File: config.mk
export PLATFORM = ihp-sg13g2
export DESIGN_NAME = dmem_arbiter_flat
export DESIGN_NICKNAME = d
export VERILOG_FILES = /design/src/rtl/dmem_arbiter_pkg.sv /design/src/rtl/dmem_arbiter_if.sv /design/src/rtl/dmem_arbiter_rr_picker.sv /design/src/rtl/dmem_arbiter.sv /design/src/flat_wrapper.sv
export SDC_FILE = /design/constraint.sdc
export NUM_CORES = 1
export LEC_CHECK = 0
export ABC_CLOCK_PERIOD_IN_PS = 1450
export CORE_MARGIN = 22
export CORE_UTILIZATION = 55
export DETAILED_ROUTE_END_ITERATION = 6
export DONT_BUFFER_PORTS = 1
export PLACE_DENSITY = 0.73
export SLEW_MARGIN = 10
export SYNTH_ARGS = -nofsm -noshare
export SYNTH_HDL_FRONTEND = slang
export SYNTH_SLANG_ARGS = --single-unit
File: constraint.sdc
create_clock -name clk_i -period 1.45 [get_ports clk_i]
set_clock_uncertainty 0.1 [all_clocks]
set_input_delay 0.435 -clock clk_i [delete_from_list [all_inputs] [get_ports clk_i]]
set_output_delay 0.435 -clock clk_i [all_outputs]
set_load 0.02 [all_outputs]
File: src/rtl/dmem_arbiter_pkg.sv
// Shared types for the data-memory arbiter: FSM state encoding, the per-requester
// access bundle and the lock counter width.
// Optional build macro used by the arbiter: DMEM_ARB_STATS_EN.
package dmem_arbiter_pkg;

    typedef logic [31:0] word_t;

    // Arbiter mode: free round-robin or held by a single owner for a burst
    typedef enum logic [0:0] {
        IDLE   = 1'b0,
        LOCKED = 1'b1
    } arb_state_t;

    // One requester's access as presented to the memory port
    typedef struct packed {
        word_t      addr;
        logic       read_enable;
        logic [3:0] write_mask;
        word_t      write_data;
    } arb_req_t;

    // Lock counter is a fixed 8-bit saturating counter
    localparam int LOCK_CNT_W = 8;

endpackage

File: src/rtl/dmem_arbiter_if.sv
// Bundle of requester-side and memory-side signals of the data-memory arbiter.
// The arbiter connects through the slave modport; the environment (requesters
// plus memory) uses the master modport.
// With DMEM_ARB_STATS_EN defined, per-requester grant/wait counters are added.
interface dmem_arbiter_if #(
    parameter int NUM_REQ = 2
) ();
    import dmem_arbiter_pkg::*;

    // Requester side
    logic [NUM_REQ-1:0]             req_valid_i;
    logic [NUM_REQ-1:0]             req_lock_i;
    logic [NUM_REQ-1:0][31:0]       req_addr_i;
    logic [NUM_REQ-1:0]             req_read_enable_i;
    logic [NUM_REQ-1:0][3:0]        req_write_mask_i;
    logic [NUM_REQ-1:0][31:0]       req_write_data_i;
    logic [NUM_REQ-1:0]             req_ready_o;
    logic [NUM_REQ-1:0]             rsp_valid_o;
    word_t                          rsp_data_o;

    // Memory side
    word_t                          mem_addr_o;
    logic                           mem_read_enable_o;
    logic [3:0]                     mem_write_mask_o;
    word_t                          mem_write_data_o;
    word_t                          mem_read_data_i;

`ifdef DMEM_ARB_STATS_EN
    logic [NUM_REQ-1:0][31:0]       stats_grant_o;
    logic [NUM_REQ-1:0][31:0]       stats_wait_o;
`endif

    modport slave (
        input  req_valid_i,
        input  req_lock_i,
        input  req_addr_i,
        input  req_read_enable_i,
        input  req_write_mask_i,
        input  req_write_data_i,
        output req_ready_o,
        output rsp_valid_o,
        output rsp_data_o,
        output mem_addr_o,
        output mem_read_enable_o,
        output mem_write_mask_o,
        output mem_write_data_o,
`ifdef DMEM_ARB_STATS_EN
        output stats_grant_o,
        output stats_wait_o,
`endif
        input  mem_read_data_i
    );

    modport master (
        output req_valid_i,
        output req_lock_i,
        output req_addr_i,
        output req_read_enable_i,
        output req_write_mask_i,
        output req_write_data_i,
        input  req_ready_o,
        input  rsp_valid_o,
        input  rsp_data_o,
        input  mem_addr_o,
        input  mem_read_enable_o,
        input  mem_write_mask_o,
        input  mem_write_data_o,
`ifdef DMEM_ARB_STATS_EN
        input  stats_grant_o,
        input  stats_wait_o,
`endif
        output mem_read_data_i
    );

endinterface

File: src/rtl/dmem_arbiter_rr_picker.sv
// Combinational round-robin picker: starting at ptr and moving upward modulo
// NUM_REQ, selects the first asserted bit of valid. Returns a one-hot grant,
// the winner index and a flag telling whether anything was selected.
module dmem_arbiter_rr_picker #(
    parameter int NUM_REQ = 2,
    parameter int IDX_W   = (NUM_REQ > 1) ? $clog2(NUM_REQ) : 1
) (
    input  logic [NUM_REQ-1:0] valid,
    input  logic [IDX_W-1:0]   ptr,
    output logic [NUM_REQ-1:0] grant,
    output logic [IDX_W-1:0]   idx,
    output logic               any
);

    // Rotating priority search; the first hit from ptr wins
    always_comb begin
        grant = '0;
        idx   = '0;
        any   = 1'b0;
        for (int k = 0; k < NUM_REQ; k++) begin
            logic [IDX_W-1:0] cand;
            cand = IDX_W'((int'(ptr) + k) % NUM_REQ);
            if (!any && valid[cand]) begin
                any         = 1'b1;
                idx         = cand;
                grant[cand] = 1'b1;
            end
        end
    end

endmodule

File: src/rtl/dmem_arbiter.sv
// Data-memory arbiter: shares one synchronous-read memory port among NUM_REQ
// requesters with round-robin priority and an optional bounded burst lock.
// Grants and memory-port drive are combinational in the request cycle; read
// data returns to the granted requester on the following cycle.
// Build option: DMEM_ARB_STATS_EN adds per-requester grant and wait counters.
module dmem_arbiter
    import dmem_arbiter_pkg::*;
#(
    parameter int NUM_REQ  = 2,
    parameter int MAX_LOCK = 8
) (
    input  logic           clk_i,
    input  logic           reset_i,
    dmem_arbiter_if.slave  bus
);

    localparam int                    IDX_W      = (NUM_REQ > 1) ? $clog2(NUM_REQ) : 1;
    localparam logic [IDX_W-1:0]      LAST_IDX   = IDX_W'(NUM_REQ - 1);
    localparam logic [LOCK_CNT_W-1:0] MAX_LOCK_C = LOCK_CNT_W'(MAX_LOCK);
    // A limit of one grant means a lock can never extend past the first access
    localparam bit                    LOCK_EN    = (MAX_LOCK > 1);

    // Increment a requester index with wrap from the last requester to 0
    function automatic logic [IDX_W-1:0] next_idx(input logic [IDX_W-1:0] i);
        return (i == LAST_IDX) ? '0 : i + IDX_W'(1);
    endfunction

    // Lock counter increment that sticks at MAX_LOCK instead of wrapping
    function automatic logic [LOCK_CNT_W-1:0] sat_inc(input logic [LOCK_CNT_W-1:0] c);
        return (c >= MAX_LOCK_C) ? c : c + LOCK_CNT_W'(1);
    endfunction

    arb_state_t                 state, state_n;
    logic [IDX_W-1:0]           ptr, ptr_n;
    logic [IDX_W-1:0]           owner, owner_n;
    logic [LOCK_CNT_W-1:0]      lock_cnt, lock_cnt_n, lock_cnt_inc;
    logic [NUM_REQ-1:0]         rsp_vld_p1, rsp_vld_n;

    logic [NUM_REQ-1:0]         pick_grant;
    logic [IDX_W-1:0]           pick_idx;
    logic                       pick_any;

    logic [NUM_REQ-1:0]         grant;
    logic [IDX_W-1:0]           win_idx;
    logic                       win_any;

    arb_req_t [NUM_REQ-1:0]     reqs;
    arb_req_t                   sel;

    dmem_arbiter_rr_picker #(
        .NUM_REQ (NUM_REQ),
        .IDX_W   (IDX_W)
    ) u_picker (
        .valid (bus.req_valid_i),
        .ptr   (ptr),
        .grant (pick_grant),
        .idx   (pick_idx),
        .any   (pick_any)
    );

    // Gather each requester's access fields into one bundle per requester
    always_comb begin
        reqs = '0;
        for (int i = 0; i < NUM_REQ; i++) begin
            reqs[i].addr        = bus.req_addr_i[i];
            reqs[i].read_enable = bus.req_read_enable_i[i];
            reqs[i].write_mask  = bus.req_write_mask_i[i];
            reqs[i].write_data  = bus.req_write_data_i[i];
        end
    end

    assign lock_cnt_inc = sat_inc(lock_cnt);

    // Grant selection and next state for pointer, lock owner and lock counter
    always_comb begin
        state_n    = state;
        ptr_n      = ptr;
        owner_n    = owner;
        lock_cnt_n = lock_cnt;
        grant      = '0;
        win_idx    = pick_idx;
        win_any    = 1'b0;

        unique case (state)
            IDLE: begin
                if (pick_any) begin
                    grant   = pick_grant;
                    win_any = 1'b1;
                    ptr_n   = next_idx(pick_idx);
                    if (LOCK_EN && bus.req_lock_i[pick_idx]) begin
                        state_n    = LOCKED;
                        owner_n    = pick_idx;
                        lock_cnt_n = LOCK_CNT_W'(1);
                    end
                end
            end
            LOCKED: begin
                // Only the owner can be served; the exit cycle's access is still its own
                win_idx = owner;
                if (bus.req_valid_i[owner]) begin
                    grant      = NUM_REQ'(1) << owner;
                    win_any    = 1'b1;
                    lock_cnt_n = lock_cnt_inc;
                    if (!bus.req_lock_i[owner] || lock_cnt_inc >= MAX_LOCK_C) begin
                        state_n    = IDLE;
                        ptr_n      = next_idx(owner);
                        lock_cnt_n = '0;
                    end
                end else begin
                    state_n    = IDLE;
                    ptr_n      = next_idx(owner);
                    lock_cnt_n = '0;
                end
            end
            default: begin
                state_n = IDLE;
            end
        endcase

        // Nothing is granted while reset is held
        if (reset_i) begin
            grant   = '0;
            win_any = 1'b0;
        end
    end

    // Memory-port drive from the winner; quiet port when nothing is granted
    always_comb begin
        sel = reqs[win_idx];
        if (!win_any) begin
            sel = '0;
        end
        rsp_vld_n = sel.read_enable ? grant : '0;
    end

    assign bus.req_ready_o       = grant;
    assign bus.mem_addr_o        = sel.addr;
    assign bus.mem_read_enable_o = sel.read_enable;
    assign bus.mem_write_mask_o  = sel.write_mask;
    assign bus.mem_write_data_o  = sel.write_data;

    // Control state: FSM, round-robin pointer, lock owner/counter, read-return tag
    always_ff @(posedge clk_i) begin
        if (reset_i) begin
            state      <= IDLE;
            ptr        <= '0;
            owner      <= '0;
            lock_cnt   <= '0;
            rsp_vld_p1 <= '0;
        end else begin
            state      <= state_n;
            ptr        <= ptr_n;
            owner      <= owner_n;
            lock_cnt   <= lock_cnt_n;
            rsp_vld_p1 <= rsp_vld_n;
        end
    end

    // Read data arrives from memory one cycle after the grant; a reset in that
    // cycle suppresses the response.
    assign bus.rsp_valid_o = reset_i ? '0 : rsp_vld_p1;
    assign bus.rsp_data_o  = (|bus.rsp_valid_o) ? bus.mem_read_data_i : '0;

`ifdef DMEM_ARB_STATS_EN
    logic [NUM_REQ-1:0][31:0] grant_cnt;
    logic [NUM_REQ-1:0][31:0] wait_cnt;

    // Per-requester grant and wait-cycle counters, wrapping at 2^32
    always_ff @(posedge clk_i) begin
        if (reset_i) begin
            grant_cnt <= '0;
            wait_cnt  <= '0;
        end else begin
            for (int i = 0; i < NUM_REQ; i++) begin
                if (grant[i]) begin
                    grant_cnt[i] <= grant_cnt[i] + 32'd1;
                end
                if (bus.req_valid_i[i] && !grant[i]) begin
                    wait_cnt[i] <= wait_cnt[i] + 32'd1;
                end
            end
        end
    end

    assign bus.stats_grant_o = grant_cnt;
    assign bus.stats_wait_o  = wait_cnt;
`endif

endmodule

File: src/flat_wrapper.sv
// flat-port wrapper written by rule: the top's interface ports become plain ports
module dmem_arbiter_flat import dmem_arbiter_pkg::*;
#(
    parameter int NUM_REQ  = 2,
    parameter int MAX_LOCK = 8
)
  (clk_i, reset_i, bus_req_valid_i, bus_req_lock_i, bus_req_addr_i, bus_req_read_enable_i, bus_req_write_mask_i, bus_req_write_data_i, bus_req_ready_o, bus_rsp_valid_o, bus_rsp_data_o, bus_mem_addr_o, bus_mem_read_enable_o, bus_mem_write_mask_o, bus_mem_write_data_o, bus_mem_read_data_i);
  dmem_arbiter_if #(.NUM_REQ(NUM_REQ)) bus_i ();
  input  logic clk_i;
  input  logic reset_i;
  input wire logic [$bits(bus_i.req_valid_i)-1:0] bus_req_valid_i;
  input wire logic [$bits(bus_i.req_lock_i)-1:0] bus_req_lock_i;
  input wire logic [$bits(bus_i.req_addr_i)-1:0] bus_req_addr_i;
  input wire logic [$bits(bus_i.req_read_enable_i)-1:0] bus_req_read_enable_i;
  input wire logic [$bits(bus_i.req_write_mask_i)-1:0] bus_req_write_mask_i;
  input wire logic [$bits(bus_i.req_write_data_i)-1:0] bus_req_write_data_i;
  output wire logic [$bits(bus_i.req_ready_o)-1:0] bus_req_ready_o;
  output wire logic [$bits(bus_i.rsp_valid_o)-1:0] bus_rsp_valid_o;
  output wire logic [$bits(bus_i.rsp_data_o)-1:0] bus_rsp_data_o;
  output wire logic [$bits(bus_i.mem_addr_o)-1:0] bus_mem_addr_o;
  output wire logic [$bits(bus_i.mem_read_enable_o)-1:0] bus_mem_read_enable_o;
  output wire logic [$bits(bus_i.mem_write_mask_o)-1:0] bus_mem_write_mask_o;
  output wire logic [$bits(bus_i.mem_write_data_o)-1:0] bus_mem_write_data_o;
  input wire logic [$bits(bus_i.mem_read_data_i)-1:0] bus_mem_read_data_i;
  assign bus_i.req_valid_i = bus_req_valid_i;
  assign bus_i.req_lock_i = bus_req_lock_i;
  assign bus_i.req_addr_i = bus_req_addr_i;
  assign bus_i.req_read_enable_i = bus_req_read_enable_i;
  assign bus_i.req_write_mask_i = bus_req_write_mask_i;
  assign bus_i.req_write_data_i = bus_req_write_data_i;
  assign bus_req_ready_o = bus_i.req_ready_o;
  assign bus_rsp_valid_o = bus_i.rsp_valid_o;
  assign bus_rsp_data_o = bus_i.rsp_data_o;
  assign bus_mem_addr_o = bus_i.mem_addr_o;
  assign bus_mem_read_enable_o = bus_i.mem_read_enable_o;
  assign bus_mem_write_mask_o = bus_i.mem_write_mask_o;
  assign bus_mem_write_data_o = bus_i.mem_write_data_o;
  assign bus_i.mem_read_data_i = bus_mem_read_data_i;
  dmem_arbiter #(.NUM_REQ(NUM_REQ), .MAX_LOCK(MAX_LOCK)) u_core (.clk_i(clk_i), .reset_i(reset_i), .bus(bus_i));
endmodule
After elaboration in Yosys (flattened, before gate mapping)
Cells that the tools add are included.

cells by class
  shift-type cells = 1
  equal/unequal tests = 3
  bitwise gates (word level) = 3
  $add $sub $neg = 4
  multiplexer cells = 51
  reductions and logical operators = 11
  order comparisons = 9

operators by type and width
  operator                                              count
  2-to-1 mux 69 bit                                     3
  2-to-1 mux 8 bit                                      5
  2-to-1 mux 32 bit                                     1
  2-to-1 mux 1 bit                                      29
  >= comparator 8 x 4 -> 1 bit (second input constant)  2
  case mux 8 bit (2 select lines)                       1
  2-to-1 mux 2 bit                                      6
  < comparator 1 x 2 -> 1 bit (second input constant)   5
  adder 8 x 1 -> 8 bit (second input constant)          1
  case mux 1 bit (2 select lines)                       3
  != test 2 x 1 -> 1 bit (second input constant)        2
  case mux 2 bit (2 select lines)                       1
  AND reduction 2 bit                                   2
  OR reduction 2 bit                                    2
  adder 1 bit (second input constant)                   3
  logical AND 1 bit                                     3
  != test 3 bit (second input constant)                 1
  AND reduction 3 bit                                   1
  demux 1 bit (select 1 bit)                            2
  >= comparator 1 bit (second input constant)           2
  logical NOT 1 bit                                     2
  inverter 1 bit                                        2
  OR 2 bit                                              1
  << shifter 1 x 1 -> 2 bit (first input constant)      1
  logical OR 1 bit                                      1

storage, ports and cells
  input bits = 176
  output and inout port bits = 105
  register bits after elaboration = 13
  word-level logic and storage cells = 87

Depth between registers and ports, before layout
Gate-level depths: netlist of run 1.

  depth in word-level cells = 12
  depth in mapped cells = 7
  mapped depth without buffers = 4

Cells and area by module
A second synthesis of run 1 with hierarchy kept.

second synthesis, totals
  cells, all modules = 331
  area, all modules = 3,216.9 um^2

by module, submodules not included
  module                  area an instance (um^2)  cells an instance  times used  sequential area each (um^2)
  dmem_arbiter            3,167.9                  325                1           391.9
  dmem_arbiter_rr_picker  49.0                     6                  1           0.0

Least setup slack after synthesis of run 1
No wires, ideal clock.

  path type = in2out
  start point = input bus_req_valid_i[1]
  end point = output bus_mem_addr_o[10]
  path buffers = 2
  required time = 0.915 ns
  slack = -0.199 ns
  arrival time = 1.114 ns
  cell stages on the path = 6
  cell sequence = nor2b_1 a21o_1 buf_8 buf_4 nand2_1 a21oi_1

between the ends
  cells in the longest elaborated chain, start to end = 10
  elaborated cells on any way between the ends = 20
  classes of those cells = mux (18); reduce/logical (2)

ends and longest elaborated chain
  what                                                                  RTL line                                  RTL
  start: declaration                                                    flat_wrapper.sv:11                        input wire logic [$bits(bus_i.req_valid_i)-1:0] bus_req_valid_i;
  2-to-1 mux 1 bit (implied by the code) (2 in a row)                   dmem_arbiter_rr_picker.sv:23              if (!any && valid[cand]) begin
  2-to-1 mux 1 bit                                                      dmem_arbiter_rr_picker.sv:23
  logical NOT 1 bit                                                     dmem_arbiter_rr_picker.sv:23
  logical AND 1 bit                                                     dmem_arbiter_rr_picker.sv:23
  2-to-1 mux 1 bit                                                      dmem_arbiter_rr_picker.sv:23
  2-to-1 mux 1 bit, on equally long branches                            dmem_arbiter.sv:86, dmem_arbiter.sv:84
  case mux 1 bit (2 select lines) or 2-to-1 mux 69 bit (tied branches)  dmem_arbiter.sv:84, dmem_arbiter.sv:129
  2-to-1 mux 1 bit or 2-to-1 mux 69 bit (tied branches)                 dmem_arbiter.sv:121, dmem_arbiter.sv:129
  2-to-1 mux 69 bit (*)                                                 dmem_arbiter.sv:130                       if (!win_any) begin
  end: declaration                                                      flat_wrapper.sv:20                        output wire logic [$bits(bus_i.mem_addr_o)-1:0] bus_mem_addr_o;

Mark *: on every way between the ends. The rest lies on a longest branch, timed or not. The select of a mux whose other input is x is not followed.

Final worst setup path of run 1
  start point = input bus_req_valid_i[1]
  end point = output bus_mem_addr_o[9]

The elaborated chain is that of the path after synthesis.

==> impl_metrics.json, run 1 <==
{
  "syn_avg_cell_area_um2": 9.73,
  "numCtsBuffers": 3,
  "synth_top_cell_by_area": "nand2_1",
  "start_kind": "input port",
  "synth_area_leaders": "nand2_1 32%, a21oi_1 21%, dfrbpq_1 12%, and2_1 11%, buf_8 5.1%",
  "layout_commonest_cell": "nand2_1",
  "pre_cts_ws_ns": -0.378,
  "drc": 0,
  "synth_cell_type_count": 28,
  "setup-violations-final": 73,
  "max_slew.worst_pin.slew_ns": 0.257,
  "antenna_found_initial": 0,
  "core_area_mm2": 0.00573,
  "finalNonFillerCells": 401,
  "worstHoldPathType": "input port to flip-flop",
  "grt_max_degree": 14,
  "gr-usage-all-layers_pct": 15.3,
  "outcome": "finished, violations left",
  "yosys_warnings": 1,
  "worstPathRequired_ns": 0.92,
  "ys_ff_latch": 8,
  "mostFrequentLayoutCells": "73 x nand2_1, 69 x a21oi_2, 67 x nand2_2",
  "antenna_cells": 0,
  "ant_nets": 0,
  "overflow": 0,
  "critPathArrivalTime_ns": 1.27,
  "fin_tns_setup_ns": -16.96,
  "violations": "setup timing",
  "initial_utilization_pct": 56.0,
  "num_vias": 3177,
  "slew_viol_final": 0,
  "via_per_inst": 7.92,
  "p_total_mw": 1.42,
  "fin_util_pct": 96.5,
  "final_nets": 579,
  "clk_pin_slew_ns": 0.04,
  "slew-limit-headroom_pct": 89.8,
  "ctsHoldBuffers": 0,
  "grt_first_pass_wirelength_mm": 22.9,
  "cts_max_level": 1,
  "core.rowCount": 20,
  "drive_above_1_share_pct": 57.9,
  "syn_inst": 330,
  "die_y_um": 120,
  "cts_root_buf": "buf_4",
  "dpl.hpwl_mm": 12.7,
  "drv_fanout": 0,
  "placed_cell_area_mm2": 0.00415,
  "clockBufferDepth": 2,
  "synth_seq_area_share_pct": 12.2,
  "dr.pass1.iters": 4,
  "synth_top_cell_area_share_pct": 31.7,
  "r2r_slack_ns": 0.12,
  "die_w_um": 120,
  "power-per-cell-area_mw_per_mm2": 256,
  "wl_per_cell_um": 53.0,
  "drt-initial-drc-count": 329,
  "insertion_delay_ns": 0.17,
  "clkSinkCount": 8,
  "irDropWorstVdd_v": 0.00329,
  "fmax_ghz": 0.555,
  "finalWorstSetupSlack_ns": -0.350,
  "n_tap_cell": 0,
  "design_area_mm2": 0.00553,
  "critPathCaptureType": "output pin",
  "wirelength_mm": 21.3,
  "placed_cells": 369,
  "syn2layout_area_growth_pct": 72.4,
  "crit_fanout": 8,
  "io_buffers": 0,
  "finalHoldViolCount": 0,
  "period_share_pct": 124,
  "ios": 281,
  "critPathKind": "input port to output pin",
  "gp_congestion": 0.700,
  "wl_metal4_mm": 3.40,
  "rsz0062_at_grt": "true",
  "wl_metal2_mm": 8.59,
  "synth_area_mm2": 0.00321,
  "leakagePower_nw": 104,
  "grt_pass1_vias": 2461,
  "period_needed_ns": 1.80,
  "cts_tree": "done",
  "die_area_mm2": 0.0145,
  "max-cap-violations": 0,
  "wl_metal3_mm": 9.20,
  "hold-worst-slack_ns": 0.216
}
==> repair_timing <==
item                                    4_1_cts  5_1_grt
endpoints found under the setup margin       90       94
resized for setup                           106       57
setup buffers                                 6       26
pin swaps                                    71       48
==> flip-flops by register name, summed over array words and instances, names as in the netlist <==
signal	count
u_core.state	1
u_core.owner	1
u_core.rsp_vld_p1	2
u_core.lock_cnt	3
u_core.ptr	1
==> synthesized netlist by cell type, drive strengths merged <==
cell,instances
nor2,6
dfrbpq,8
xor2,1
inv,5
nand3,2
a21o,2
tiehi,1
mux2,1
nor4,1
or3,1
a221oi,3
nand3b,1
nor2b,5
a21oi,75
nand2,140
o21ai,5
and2,38
buf,28
or2,1
nor3,2
a22oi,2
nand2b,2
==> final timing paths <==
check	depth (start not counted)	startpoint	end
max	6	bus_req_valid_i[1]	bus_mem_addr_o[9]
min	1	reset_i	u_core.ptr
max reg2reg	7	u_core.state	u_core.rsp_vld_p1[1]
min reg2reg	2	u_core.owner	u_core.owner
==> worst max-delay path: stages <==
cell	delay, ns
nor2b_2	0.11
a21o_1	0.15
buf_4	0.14
buf_1	0.13
nand2_1	0.13
a21oi_2	0.17
==> power breakdown <==
part | switching (mW) | total [mW] | internal, mW
registers | 0.00860 | 0.323 | 0.314
logic | 0.507 | 0.952 | 0.445
clock network | 0.0650 | 0.141 | 0.0760
==> layout make-up <==
type	count	area, µm²
clock buffer	3	43.5
multi-input combinational	288	3090
timing repair buffer	89	1910
sequential	8	399
tie	8	58.1
inverter	5	27.2
fill	78	201
==> kinds of logic after synthesis <==
group,count (synthesis),share of synthesized area (%)
XOR/XNOR,1,0.452
AO/OA/AOI/OAI,87,25.6
multiplexers,1,0.565
other,1,0.226
buffers and inverters,33,11.9
flip-flops,8,12.2
AND/OR/NAND/NOR,199,49.0
==> layer usage <==
layer / vias up / share of wire (%) / global-route usage [%]
Metal1: 1213 / - / -
Metal2: 1546 / 40 / 38.1
Metal3: 406 / 43 / 23.1
Metal4: 12 / 16 / 2.36
Metal5: - / 0.34 / 0
Power figures use the tool's default switching activity.
==> inputs of run 2 (changes only) <==
ABC_CLOCK_PERIOD_IN_PS = 1930   (was 1450)
PLACE_DENSITY = 0.71   (was 0.73)
clock period = 1.93 ns   (was 1.45 ns; I/O delays follow)
==> impl_metrics.json, run 2 <==
{
  "syn_inst": 330,
  "synth_cell_type_count": 28,
  "gp_congestion": 0.670,
  "dpl.hpwl_mm": 13.2,
  "synthTopCellsByCount": "140 x nand2_1, 74 x a21oi_1, 38 x and2_1, 9 x buf_1, 9 x buf_2",
  "ys_ff_latch": 8,
  "grt_max_degree": 14,
  "worstEndpointType": "output port",
  "cts_root_buf": "buf_4",
  "haltStage": "global routing (5_1_grt)",
  "clkSinkCount": 8,
  "synthFlopType": "dfrbpq_1",
  "tool.error": "[ERROR DPL-0038] Utilization greater than 100%, impossible to legalize",
  "clockBufferDepth": 2,
  "yosys_warnings": 1,
  "synth_area_mm2": 0.00321,
  "placed_cell_area_mm2": 0.00415,
  "synth_area_leaders": "nand2_1 32%, a21oi_1 21%, dfrbpq_1 12%, and2_1 11%, buf_8 5.1%",
  "synth_top_cell_by_area": "nand2_1",
  "repair-timing-grt-worst-ep": "bus_mem_write_data_o[7]",
  "synth_most_common_cell": "nand2_1",
  "initial_utilization_pct": 56.0,
  "io_buffers": 0,
  "core.rowCount": 20,
  "die_w_um": 120,
  "syn_avg_cell_area_um2": 9.73,
  "cts_max_level": 1,
  "die_y_um": 120,
  "ios": 281,
  "synth_seq_area_share_pct": 12.2,
  "outcome": "stopped before the end",
  "synth_top_cell_area_share_pct": 31.7,
  "numCtsBuffers": 3
}
-- run 2: timing repair --
| item | in CTS |
|---|---|
| hold buffers | 0 |
| pin swaps | 60 |
| gates resized for setup | 135 |
| setup buffers | 6 |
| setup endpoints to repair | 68 |
| cloned | 0 |
-- run 2: kinds of logic after synthesis --
kind of cell / Yosys count / synth area share, %
XOR/XNOR: 1 / 0.452
other: 1 / 0.226
AND/OR/NAND/NOR: 199 / 49.0
flip-flops: 8 / 12.2
multiplexers: 1 / 0.565
buffers and inverters: 33 / 11.9
AO/OA/AOI/OAI: 87 / 25.6
-- run 2: metrics by stage --
stage | setup slack [ns] | std cells
floorplan | 0.0278 | 337
global placement | -0.0850 | 418
detailed placement | -0.152 | 420
CTS | -0.0625 | 429
==> inputs of run 3 (changes only) <==
CORE_AREA = 22 22 113 116   (was default)
CORE_MARGIN = default   (was 22)
CORE_UTILIZATION = default   (was 55)
DIE_AREA = 0 0 135 138   (was default)
PLACE_DENSITY = default   (was 0.71)
PLACE_DENSITY_LB_ADDON = 0.15   (was default)
==> impl_metrics.json, run 3 (synthesis results as in run 1) <==
{
  "seqCellArea_um2": 392,
  "ant_nets": 0,
  "syn2layout_area_growth_pct": 64.0,
  "comb_power_share_pct": 65.2,
  "drt-initial-drc-count": 102,
  "gr-usage-all-layers_pct": 9.41,
  "initial_utilization_pct": 39.0,
  "worstHoldPathType": "flip-flop to flip-flop",
  "cts_root_buf": "buf_4",
  "rsz0062_at_grt": "true",
  "clk_pin_slew_ns": 0.03,
  "core.rowCount": 24,
  "ios": 281,
  "numCtsBuffers": 3,
  "holdPathStages": 2,
  "via_per_inst": 6.04,
  "p_total_mw": 0.957,
  "reg_top3": "u_core.lock_cnt (3), u_core.rsp_vld_p1 (2)",
  "die_y_um": 138,
  "grt_pass1_vias": 2278,
  "worstPathBufferInverterCount": 4,
  "finalHoldViolCount": 0,
  "crit_fanout": 8,
  "mostFrequentLayoutCells": "91 x nand2_1, 49 x nand2_2, 49 x buf_8",
  "leakagePower_nw": 243,
  "fin_util_pct": 64.0,
  "wirelength_mm": 15.3,
  "antenna_found_initial": 0,
  "fmax_ghz": 0.495,
  "antenna_cells": 0,
  "die_area_mm2": 0.0186,
  "dpl.hpwl_mm": 12.8,
  "crit_chain": "nor2b_2 -> buf_2 -> a21oi_2 -> buf_8 -> buf_8 -> nand2_1 -> a21oi_1 -> buf_2",
  "worstPathRequired_ns": 1.25,
  "period_share_pct": 105,
  "gp_congestion": 0.660,
  "critPathArrivalTime_ns": 1.34,
  "seq_power_share_pct": 25.2,
  "period_needed_ns": 2.02,
  "drc": 0,
  "power-per-cell-area_mw_per_mm2": 182,
  "critPathKind": "input port to output pin",
  "switchingPower_mw": 0.354,
  "drive_above_1_share_pct": 47.9,
  "worst_r2r_path_depth": 6,
  "setup-violations-final": 48,
  "outcome": "finished, violations left",
  "overflow": 0,
  "drv_fanout": 0,
  "p_int_mw": 0.603,
  "cts_max_level": 1,
  "final_nets": 591,
  "grt_max_degree": 14,
  "die_w_um": 135,
  "cts_tree": "done",
  "layout_commonest_cell": "nand2_1",
  "grt_first_pass_wirelength_mm": 18.8,
  "core_area_mm2": 0.00823,
  "wl_per_cell_um": 37.2,
  "regMostFlops": "u_core.lock_cnt",
  "n_tap_cell": 0,
  "pre_cts_ws_ns": -0.113,
  "filler_cell_count": 428,
  "clock_power_share_pct": 9.6,
  "swShare_pct": 37.0,
  "max-cap-violations": 0,
  "max_stage_delay_ns": 0.12,
  "dr.pass1.iters": 4,
  "crit_family": "buffers and inverters",
  "fin_tns_setup_ns": -2.14,
  "crit_slowest_cell": "buf_8",
  "clockBufferDepth": 2,
  "largest_register_ffs": 3,
  "max_slew.worst_pin.slew_ns": 0.255,
  "clkSinkCount": 8,
  "multi_input_area_mm2": 0.00286,
  "slew-limit-headroom_pct": 89.8,
  "num_vias": 2496,
  "start_kind": "input port",
  "slew_viol_final": 0,
  "finalWorstSetupSlack_ns": -0.0883,
  "critPathCaptureType": "output pin",
  "irDropWorstVdd_v": 0.00291,
  "io_buffers": 0,
  "worst-path-stages": 8,
  "violations": "setup timing",
  "insertion_delay_ns": 0.16
}
==> run 3: worst register-to-register path, stage by stage (launching register included) <==
cell and delay (ns):
dfrbpq_1 0.27, and2_1 0.17, a21o_2 0.12, buf_8 0.09
mux2_1 0.17, buf_1 0.08, nor4_2 0.13
==> run 3: metal layers <==
metal	global-route usage (%)	routed length [µm]	vias up
Metal1	-	-	1241
Metal2	24.1	8240	1182
Metal3	14.6	6610	73
Metal4	0	494	0
Metal5	0	0	-
==> run 3: stage by stage <==
step	cell area (µm²)	hold slack, ns	instances
2_1_floorplan	3370	0.193	337
3_3_place_gp	4220	0.207	405
3_5_place_dp	4220	0.214	405
4_1_cts	4530	0.223	410
5_1_grt	5260	0.235	413
6_report	5260	0.222	413
==> run 3: what timing repair did <==
| action | 4_1_cts | 5_1_grt |
|---|---|---|
| endpoints found under the setup margin | 69 | 75 |
| gates resized for setup | 37 | 99 |
| hold buffers | 0 | 0 |
| pin swaps | 16 | 54 |
| setup buffers | 2 | 4 |
==> run 3: worst paths after layout <==
path | slack [ns] | startpoint | to
worst max register to register | 0.65 | u_core.state | u_core.rsp_vld_p1[1]
worst max-delay path | -0.09 | bus_req_valid_i[1] | bus_mem_write_data_o[10]
worst min register to register | 0.22 | u_core.lock_cnt[1] | u_core.lock_cnt[1]
worst min-delay path | 0.22 | u_core.lock_cnt[1] | u_core.lock_cnt[1]
==> run 3: power by group through the flow <==
| stage | Combinational (mW) | Clock [mW] | Sequential [mW] |
|---|---|---|---|
| floorplan | 0.296 | 0 | 0.240 |
| global placement | 0.450 | 0 | 0.243 |
| detailed placement | 0.456 | 0 | 0.243 |
| CTS | 0.502 | 0.0949 | 0.241 |
| global route | 0.657 | 0.0999 | 0.242 |
| finish | 0.624 | 0.0923 | 0.241 |
==> run 3: area by class of cell <==
class / instances / share of cell area, %
Tie cell: 8 / 1.10
Inverter: 5 / 0.517
Sequential cell: 8 / 7.45
Timing Repair Buffer: 101 / 35.8
Clock buffer: 3 / 0.827
Multi-Input combinational cell: 288 / 54.3
==> inputs of run 4 (changes only) <==
ABC_AREA = 0   (was default)
RECOVER_POWER = 100   (was default)
SYNTH_HIERARCHICAL = 1   (was default)
==> impl_metrics.json, run 4 <==
{
  "n_tap_cell": 0,
  "irDropWorstVdd_v": 0.00135,
  "overflow": 0,
  "fin_util_pct": 58.7,
  "antenna_cells": 0,
  "cts_root_buf": "buf_4",
  "fin_tns_setup_ns": -4.73,
  "placed_cells": 373,
  "critPathArrivalTime_ns": 1.35,
  "outcome": "finished, violations left",
  "critPathKind": "input port to output pin",
  "busiest_layer": "Metal2",
  "synthTopCellsByCount": "140 x nand2_1, 77 x a21oi_1, 36 x and2_1, 12 x buf_2, 9 x buf_1",
  "syn_avg_cell_area_um2": 9.72,
  "finalWorstSetupSlack_ns": -0.0987,
  "layout_commonest_cell": "nand2_1",
  "p_total_mw": 0.902,
  "r2r_start": "u_core/ptr",
  "io_buffers": 0,
  "wirelength_mm": 14.6,
  "grt_max_degree": 13,
  "synth_cell_type_count": 26,
  "final_nets": 568,
  "grt_pass1_vias": 2229,
  "drv_fanout": 0,
  "drt-initial-drc-count": 169,
  "leakagePower_nw": 254,
  "filler_cell_count": 471,
  "die_w_um": 135,
  "gr-usage-all-layers_pct": 9.67,
  "synth_top_cell_area_share_pct": 31.6,
  "syn_inst": 331,
  "worstHoldPathType": "flip-flop to flip-flop",
  "switchingPower_mw": 0.357,
  "start_kind": "input port",
  "die_area_mm2": 0.0186,
  "r2r_slack_ns": 0.68,
  "finalHoldViolCount": 0,
  "slew-limit-headroom_pct": 90.3,
  "cts_max_level": 1,
  "placed_cell_area_mm2": 0.00391,
  "ys_ff_latch": 8,
  "crit_slowest_cell": "a21o_2",
  "worstPathRequired_ns": 1.25,
  "drc": 0,
  "numCtsBuffers": 3,
  "metal3_usage_pct": 15.6,
  "syn2layout_area_growth_pct": 50.2,
  "dr.pass1.iters": 4,
  "regMostFlops": "u_core/lock_cnt",
  "r2r_end": "u_core/rsp_vld_p1[0]",
  "use_metal2_pct": 23.8,
  "design_area_mm2": 0.00483,
  "seq_power_share_pct": 26.7,
  "num_vias": 2395,
  "synthFlopType": "dfrbpq_1",
  "swShare_pct": 39.5,
  "antenna_found_initial": 0,
  "fmax_ghz": 0.493,
  "worst_r2r_path_depth": 7,
  "finalNonFillerCells": 390,
  "die_y_um": 138,
  "yosys_warnings": 5,
  "ctsHoldBuffers": 0,
  "max_slew.worst_pin.slew_ns": 0.244,
  "drive_above_1_share_pct": 46.4,
  "grt_use_metal4_pct": 0.149,
  "largest_register_ffs": 3,
  "initial_utilization_pct": 39.1,
  "clkSinkCount": 8,
  "insertion_delay_ns": 0.16,
  "p_int_mw": 0.545,
  "synth_seq_area_share_pct": 12.2,
  "comb_power_share_pct": 62.9,
  "synth_area_mm2": 0.00322,
  "wl_per_cell_um": 37.5,
  "crit_start": "bus_req_valid_i[1]",
  "reg_top3": "u_core/lock_cnt (3), u_core/rsp_vld_p1 (2)",
  "via_per_inst": 6.14,
  "crit_fanout": 7,
  "cts_tree": "done",
  "power-per-cell-area_mw_per_mm2": 187,
  "period_share_pct": 105,
  "synth_area_leaders": "nand2_1 32%, a21oi_1 22%, dfrbpq_1 12%, and2_1 10%, buf_8 5.1%",
  "synth_top_cell_by_area": "nand2_1",
  "mostFrequentLayoutCells": "88 x nand2_1, 68 x a21oi_2, 52 x nand2_2",
  "crit_end": "bus_mem_addr_o[19]",
  "clk_pin_slew_ns": 0.04,
  "path_common_cell": "or2_1",
  "clockBufferDepth": 2,
  "clock_power_share_pct": 10.4,
  "violations": "setup timing",
  "synth_most_common_cell": "nand2_1",
  "period_needed_ns": 2.03,
  "crit_chain": "or2_1 -> nor2_2 -> or2_1 -> a21o_2 -> buf_8 -> buf_2 -> a21oi_2",
  "ant_nets": 0,
  "core.rowCount": 24,
  "dpl.hpwl_mm": 12.8,
  "ios": 281,
  "rsz0062_at_grt": "true",
  "core_area_mm2": 0.00823,
  "gp_congestion": 0.692,
  "slew_viol_final": 0,
  "setup-violations-final": 79,
  "max-cap-violations": 0,
  "max_stage_delay_ns": 0.17,
  "grt_first_pass_wirelength_mm": 19.1,
  "critPathCaptureType": "output pin"
}
[run 4: power by group through the flow]
stage | registers (mW) | clock network, mW | logic [mW]
2_1_floorplan | 0.240 | 0 | 0.336
3_3_place_gp | 0.243 | 0 | 0.415
3_5_place_dp | 0.243 | 0 | 0.419
4_1_cts | 0.241 | 0.0966 | 0.504
5_1_grt | 0.242 | 0.103 | 0.603
6_report | 0.241 | 0.0937 | 0.567
[run 4: layout make-up]
type,instances,area (µm²),share of cell area (%)
tie cells,8,58.1,1.20
repair buffers,78,1310,27.2
inverters,3,18.1,0.376
multi-input cells,290,3010,62.2
clock buffers,3,43.5,0.901
flip-flops and latches,8,392,8.11
[run 4: worst min path at each step]
| stage | from | endpoint | slack [ns] | cells past startpoint |
|---|---|---|---|---|
| floorplan | u_core/lock_cnt[2] | u_core/lock_cnt[2] | 0.19 | 2 |
| global placement | u_core/lock_cnt[2] | u_core/lock_cnt[2] | 0.21 | 2 |
| detailed placement | u_core/lock_cnt[2] | u_core/lock_cnt[2] | 0.21 | 2 |
| CTS | u_core/lock_cnt[2] | u_core/lock_cnt[2] | 0.23 | 2 |
| global route | u_core/ptr | u_core/ptr | 0.25 | 2 |
| finish | u_core/lock_cnt[2] | u_core/lock_cnt[2] | 0.22 | 2 |
[run 4: logic make-up (layout without fill, tap and decap cells)]
kind of cell	after synthesis	after routing	share of synthesized area [%]
buf+inv	32	84	11.6
mux	2	2	1.13
other cells	1	8	0.226
flops	8	8	12.2
simple gates	198	198	48.3
compound gates	90	90	26.6
[run 4: critical path, delay by kind of cell]
family / cells / cell delay [ns]
AOI/OAI and AO/OA: 2 / 0.30
buffers and inverters: 2 / 0.23
and+or+nand+nor: 3 / 0.25
[run 4: timing repair]
item                                    CTS  global route
cloned                                    0             0
gates resized for setup                  78            46
setup buffers                             6             9
endpoints found under the setup margin   69            79
pin swaps                                40            32
[run 4: metal layers]
layer / routed length, µm / vias up
Metal1: - / 1192
Metal2: 7560 / 1150
Metal3: 6840 / 51
Metal4: 214 / 2
Metal5: 11 / -
[run 4: through the flow]
stage | hold slack [ns] | setup WS [ns]
after global routing | 0.248 | -0.147
after detailed placement | 0.213 | -0.160
after CTS | 0.225 | -0.0792
final | 0.221 | -0.0987
after floorplan | 0.194 | -0.0125
after global placement | 0.208 | -0.134
